<file path="config.mk">
export PLATFORM = ihp-sg13g2
export DESIGN_NAME = cla_pipelined_adder
export DESIGN_NICKNAME = d
export VERILOG_FILES = /design/src/rtl/cla_pipelined_adder.sv
export SDC_FILE = /design/constraint.sdc
export NUM_CORES = 1
export LEC_CHECK = 0
export ABC_AREA = 1
export BUFFER_PORTS_ARGS = -buffer_cell sg13g2_buf_2
export CAP_MARGIN = 15
export CORE_UTILIZATION = 40
export DETAILED_ROUTE_END_ITERATION = 7
export HOLD_SLACK_MARGIN = 0.02
export SKIP_LAST_GASP = 1
export SYNTH_ARGS = -nofsm -noshare
export SYNTH_HDL_FRONTEND = slang
export SYNTH_SLANG_ARGS = --single-unit
</file>
<file path="constraint.sdc">
create_clock -name clk -period 1.7 [get_ports clk]
set_input_delay 0.17 -clock clk [delete_from_list [all_inputs] [get_ports clk]]
set_output_delay 0.17 -clock clk [all_outputs]
set_load 0.1 [all_outputs]
</file>
<file path="src/rtl/cla_pipelined_adder.sv">
// Pipelined carry-look-ahead adder/subtractor: each stage resolves one SEG_WIDTH-bit
// segment and forwards its carry, with valid/ready flow control on both sides.
module cla_pipelined_adder #(
    parameter  int WIDTH     = 16,
    parameter  int SEG_WIDTH = 4,
    localparam int NSEG      = WIDTH / SEG_WIDTH
) (
    input  logic             clk,
    input  logic             rst_n,
    input  logic             in_valid,
    output logic             in_ready,
    input  logic [WIDTH-1:0] in1,
    input  logic [WIDTH-1:0] in2,
    input  logic             c_in,
    input  logic             sub,
    output logic             out_valid,
    input  logic             out_ready,
    output logic [WIDTH-1:0] sum,
    output logic             c_out,
    output logic             overflow
);

    if ((SEG_WIDTH < 1) || (WIDTH % SEG_WIDTH != 0)) begin : g_bad_width
        $error("cla_pipelined_adder: WIDTH must be a multiple of SEG_WIDTH");
    end

    logic [NSEG-1:0]  v_q, v_d;
    logic [WIDTH-1:0] a_q [NSEG];
    logic [WIDTH-1:0] a_d [NSEG];
    logic [WIDTH-1:0] b_q [NSEG];
    logic [WIDTH-1:0] b_d [NSEG];
    logic [WIDTH-1:0] s_q [NSEG];
    logic [WIDTH-1:0] s_d [NSEG];
    logic [NSEG-1:0]  c_q, c_d;
    logic             msb_q, msb_d;
    logic [NSEG:0]    rdy;

    logic [NSEG-1:0]  up_v;
    logic [WIDTH-1:0] a_up [NSEG];
    logic [WIDTH-1:0] b_up [NSEG];
    logic [WIDTH-1:0] s_up [NSEG];
    logic [NSEG-1:0]  c_up;

    // Flattened look-ahead: every carry is a sum of generate/propagate products.
    function automatic logic [SEG_WIDTH:0] cla_carries(
        input logic [SEG_WIDTH-1:0] g,
        input logic [SEG_WIDTH-1:0] p,
        input logic                 cin
    );
        logic [SEG_WIDTH:0] c;
        logic               acc;
        logic               pp;
        c[0] = cin;
        for (int i = 0; i < SEG_WIDTH; i++) begin
            acc = g[i];
            pp  = p[i];
            for (int j = i - 1; j >= 0; j--) begin
                acc = acc | (pp & g[j]);
                pp  = pp & p[j];
            end
            c[i+1] = acc | (pp & cin);
        end
        return c;
    endfunction

    always_comb begin : p_ready
        logic r;
        r         = out_ready;
        rdy       = '0;
        rdy[NSEG] = out_ready;
        for (int k = NSEG - 1; k >= 0; k--) begin
            r      = !v_q[k] || r;
            rdy[k] = r;
        end
    end

    assign in_ready = rdy[0];

    // Stage 0 sees the raw operands; operand B is inverted here so sub travels as data.
    always_comb begin : p_upstream
        up_v    = '0;
        c_up    = '0;
        up_v[0] = in_valid;
        a_up[0] = in1;
        b_up[0] = sub ? ~in2 : in2;
        s_up[0] = '0;
        c_up[0] = sub | c_in;
        for (int k = 1; k < NSEG; k++) begin
            up_v[k] = v_q[k-1];
            a_up[k] = a_q[k-1];
            b_up[k] = b_q[k-1];
            s_up[k] = s_q[k-1];
            c_up[k] = c_q[k-1];
        end
    end

    always_comb begin : p_next
        logic [SEG_WIDTH-1:0] g;
        logic [SEG_WIDTH-1:0] p;
        logic [SEG_WIDTH:0]   cc;
        logic [WIDTH-1:0]     s_new;
        v_d   = v_q;
        a_d   = a_q;
        b_d   = b_q;
        s_d   = s_q;
        c_d   = c_q;
        msb_d = msb_q;
        g     = '0;
        p     = '0;
        cc    = '0;
        s_new = '0;
        for (int k = 0; k < NSEG; k++) begin
            g     = a_up[k][k*SEG_WIDTH +: SEG_WIDTH] & b_up[k][k*SEG_WIDTH +: SEG_WIDTH];
            p     = a_up[k][k*SEG_WIDTH +: SEG_WIDTH] ^ b_up[k][k*SEG_WIDTH +: SEG_WIDTH];
            cc    = cla_carries(g, p, c_up[k]);
            s_new = s_up[k];
            s_new[k*SEG_WIDTH +: SEG_WIDTH] = p ^ cc[SEG_WIDTH-1:0];
            if (rdy[k]) begin
                v_d[k] = up_v[k];
                if (up_v[k]) begin
                    a_d[k] = a_up[k];
                    b_d[k] = b_up[k];
                    s_d[k] = s_new;
                    c_d[k] = cc[SEG_WIDTH];
                    if (k == NSEG - 1) begin
                        msb_d = cc[SEG_WIDTH-1];
                    end
                end
            end
        end
    end

    always_ff @(posedge clk or negedge rst_n) begin
        if (!rst_n) begin
            v_q   <= '0;
            c_q   <= '0;
            msb_q <= 1'b0;
            for (int k = 0; k < NSEG; k++) begin
                a_q[k] <= '0;
                b_q[k] <= '0;
                s_q[k] <= '0;
            end
        end else begin
            v_q   <= v_d;
            c_q   <= c_d;
            msb_q <= msb_d;
            for (int k = 0; k < NSEG; k++) begin
                a_q[k] <= a_d[k];
                b_q[k] <= b_d[k];
                s_q[k] <= s_d[k];
            end
        end
    end

    assign out_valid = v_q[NSEG-1];
    assign sum       = s_q[NSEG-1];
    assign c_out     = c_q[NSEG-1];
    assign overflow  = msb_q ^ c_q[NSEG-1];

endmodule
</file>
==> qor.yml <==
logic_synthesis:
  synth_top_area_share_pct: 59.04
  ys_seq_area_share_pct: 59.04
  netlist_instances: 434
  yosysWarnings: 1
  yosysTopAreaCell: "dfrbpq_1"
  synth.cell_area_um2: 8049
  synth.avg_cell_area_um2: 18.55
  synth_cell_types: 26
  syn-num-nets: 472
  ys_seq_elements: 97
  synth.area.top_cells: "dfrbpq_1 59%, nand2_1 6.6%, mux2_1 5.2%"
floorplan:
  nWellTaps: 0
  die_x_um: 176.9
  rows: 37
  start_util_pct: 40.78
  num_io_pins: 58
  die_y_um: 176.9
  die_area_um2: 31280
  core_um2: 19740
cts:
  clock_latency_ns: 0.30
  postCtsSetupBuffers: 0
  root_buffer: "buf_8"
  tritoncts: "built"
  clock_path_buffers: 2
  cts_hold_buf: 0
  clk_pin_slew_ns: 0.03
  cts_max_level: 4
  cts_buffers: 17
  cts-resized-gates: 0
  cts.sinks: 97
grt:
  grt_start_max_net_pins: 17
  grt_pass1_vias: 3134
  grt_pass1_wl_um: 18110
  antenna_found_initial: 0
  grt_util_all_layers_pct: 5.109
  grt.overflow.total: 0
power:
  p_sw_share_pct: 27.48
  peakVddDrop_mv: 21.86
  p_leak_nw: 704.8
  pwr-share-comb_pct: 25.0
  clkPwrFrac_pct: 24.2
  intPower_mw: 6.309
  p_switching_mw: 2.391
  seq_power_share_pct: 50.8
  p_per_area_nw_per_um2: 927.4
timing:
  finalSetupViolCount: 0
  finalMaxSlewViolations: 0
  hold_viol_final: 0
  worst_hold_slack_ns: 0.05338
  tns_ns: 0
  drv_fanout: 1
  finalWorstSetupSlack_ns: 0.4354
  fin_crit_sh_pct: 74.39
  tightest_slew_ns: 0.2266
  rsz0062_at_grt: "false"
  fmax_mhz: 790.7
  min_period_ns: 1.265
  clock_skew_ns: 0.006711
  relSlewSlack_pct: 90.96
layout:
  post-route-util_pct: 47.54
  stdcell_count: 538
  n_antenna_cell: 0
  area_growth_pct: 16.57
  drive_above_1_share_pct: 16.73
  nets: 563
detailed_routing:
  firstDrtPassIters: 4
  drt_iter0_markers: 113
  vias: 2869
  drt-total-wl_um: 11090
  drcViolationCount: 0
  ant_nets: 0
  vias_per_cell: 5.333
  wl_per_cell_um: 20.61
critical_path:
  slowest_delay_ns: 0.19
  endpoint_kind: "register"
  critPathBufInv: 3
  path_delay_family: "simple AND/OR/NAND/NOR gates"
  crit_arrival_ns: 1.43
  worstSetupStartpointType: "register"
  cp.required_ns: 1.86
  worstSetupPathType: "register to register"
  crit_slowest_cell: "dfrbpq_1"
  path_cells: "nand2b_2 -> nor2_2 -> inv_2 -> nor2_2 -> nand2_2 -> nand2_2 -> buf_1 -> buf_1 -> nand2_1 -> o21ai_1"
  crit_path_max_fanout: 8
placed_design:
  routabilityCongestion: 0.5019
  dp_worst_setup_slack_ns: 0.3393
  dp_hpwl_um: 8781
  dpl.cell_count: 506
  port-buffer-count: 57
status:
  status: "finished with violations"
  violations: "max-fanout violations"
min_path:
  hold_path.class: "input pin to register"
job:
  maxCapViolations: 0
-- metal layers --
| layer | wire [um] | global-route usage (%) | part of all wire [%] | up-vias |
|---|---|---|---|---|
| Metal5 | 0 | 0 | 0 | - |
| Metal4 | 11 | 0 | 0.099 | 0 |
| Metal3 | 5057 | 8.459 | 46 | 10 |
| Metal2 | 6019 | 12.37 | 54 | 1209 |
| Metal1 | - | - | - | 1650 |
-- logic make-up after synthesis --
kind of cell / Yosys count / synth area share [%]
AOI/OAI and AO/OA: 78 / 8.972
xor gates and xnor gates: 43 / 7.755
buffers and inverters: 67 / 6.921
DFF: 97 / 59.04
muxes: 23 / 5.185
and+or+nand+nor: 126 / 12.13
-- state kept, by name, summed over array words and instances, names as in the netlist --
| name | count |
|---|---|
| msb_q | 1 |
| c_q | 4 |
| a_q | 24 |
| p_next.s_new | 12 |
| b_q | 24 |
| s_q | 12 |
| v_q | 4 |
| sum | 16 |
-- per-stage QoR --
step	area, um^2	power, mW
6_report	9382	8.701
5_1_grt	9382	9.093
4_1_cts	9382	8.794
3_5_place_dp	8551	6.657
3_3_place_gp	8551	6.615
2_1_floorplan	8049	6.230
-- cells in the mapped netlist (all sizes together) --
cell type	number
dfrbpq	97
o21ai	44
nand2	79
nand3	5
nand3b	1
buf	33
xor2	17
a21oi	31
nor2b	2
nand2b	2
inv	34
xnor2	26
or2	1
nor2	36
a22oi	1
a21o	2
mux2	23
-- worst reg2reg max path, stage delays in order, from the launching register on --
cell and delay [ns]:
dfrbpq_1 0.19, nand2b_2 0.07, nor2_2 0.09, inv_2 0.05
nor2_2 0.08, nand2_2 0.09, nand2_2 0.09, buf_1 0.18
buf_1 0.17, nand2_1 0.07, o21ai_1 0.04
-- cells in the final DEF (no fill, tap or decap), drive strengths merged, types with 5 or more instances in the layout --
| master | instances |
|---|---|
| a21oi | 31 |
| buf | 122 |
| dfrbpq | 97 |
| inv | 49 |
| mux2 | 23 |
| nand2 | 79 |
| nand3 | 5 |
| nor2 | 36 |
| o21ai | 44 |
| xnor2 | 26 |
| xor2 | 17 |
-- power groups by stage --
stage / combinational, mW / clock [mW] / sequential, mW
after floorplan: 1.81 / 0 / 4.42
after global placement: 2.17 / 0 / 4.45
after detailed placement: 2.20 / 0 / 4.46
after CTS: 2.21 / 2.15 / 4.44
after global routing: 2.38 / 2.22 / 4.50
final: 2.17 / 2.11 / 4.42
-- cell type report --
cell class	instances	area [um^2]
repair buffers	105	870.9
clock buffers	17	749.3
multi-input cells	270	2740
fillers	1159	10350
flip-flops and latches	97	4752
clock inverters	15	81.65
inverters	34	188.7
-- final timing paths --
path                         from         endpoint  slack, ns  cells past startpoint
setup / recovery           v_q[3]          b_q[56]       0.44                     10
hold / removal             in1[5]          a_q[53]       0.05                      3
setup reg to reg           v_q[3]          b_q[56]       0.44                     10
hold reg to reg            sum[6]           sum[6]       0.29                      2
max in group asynchronous   rst_n  p_next.s_new[7]       1.11                      3
min in group asynchronous   rst_n          a_q[55]       0.10                      1
(Power assumes the default switching activity.)
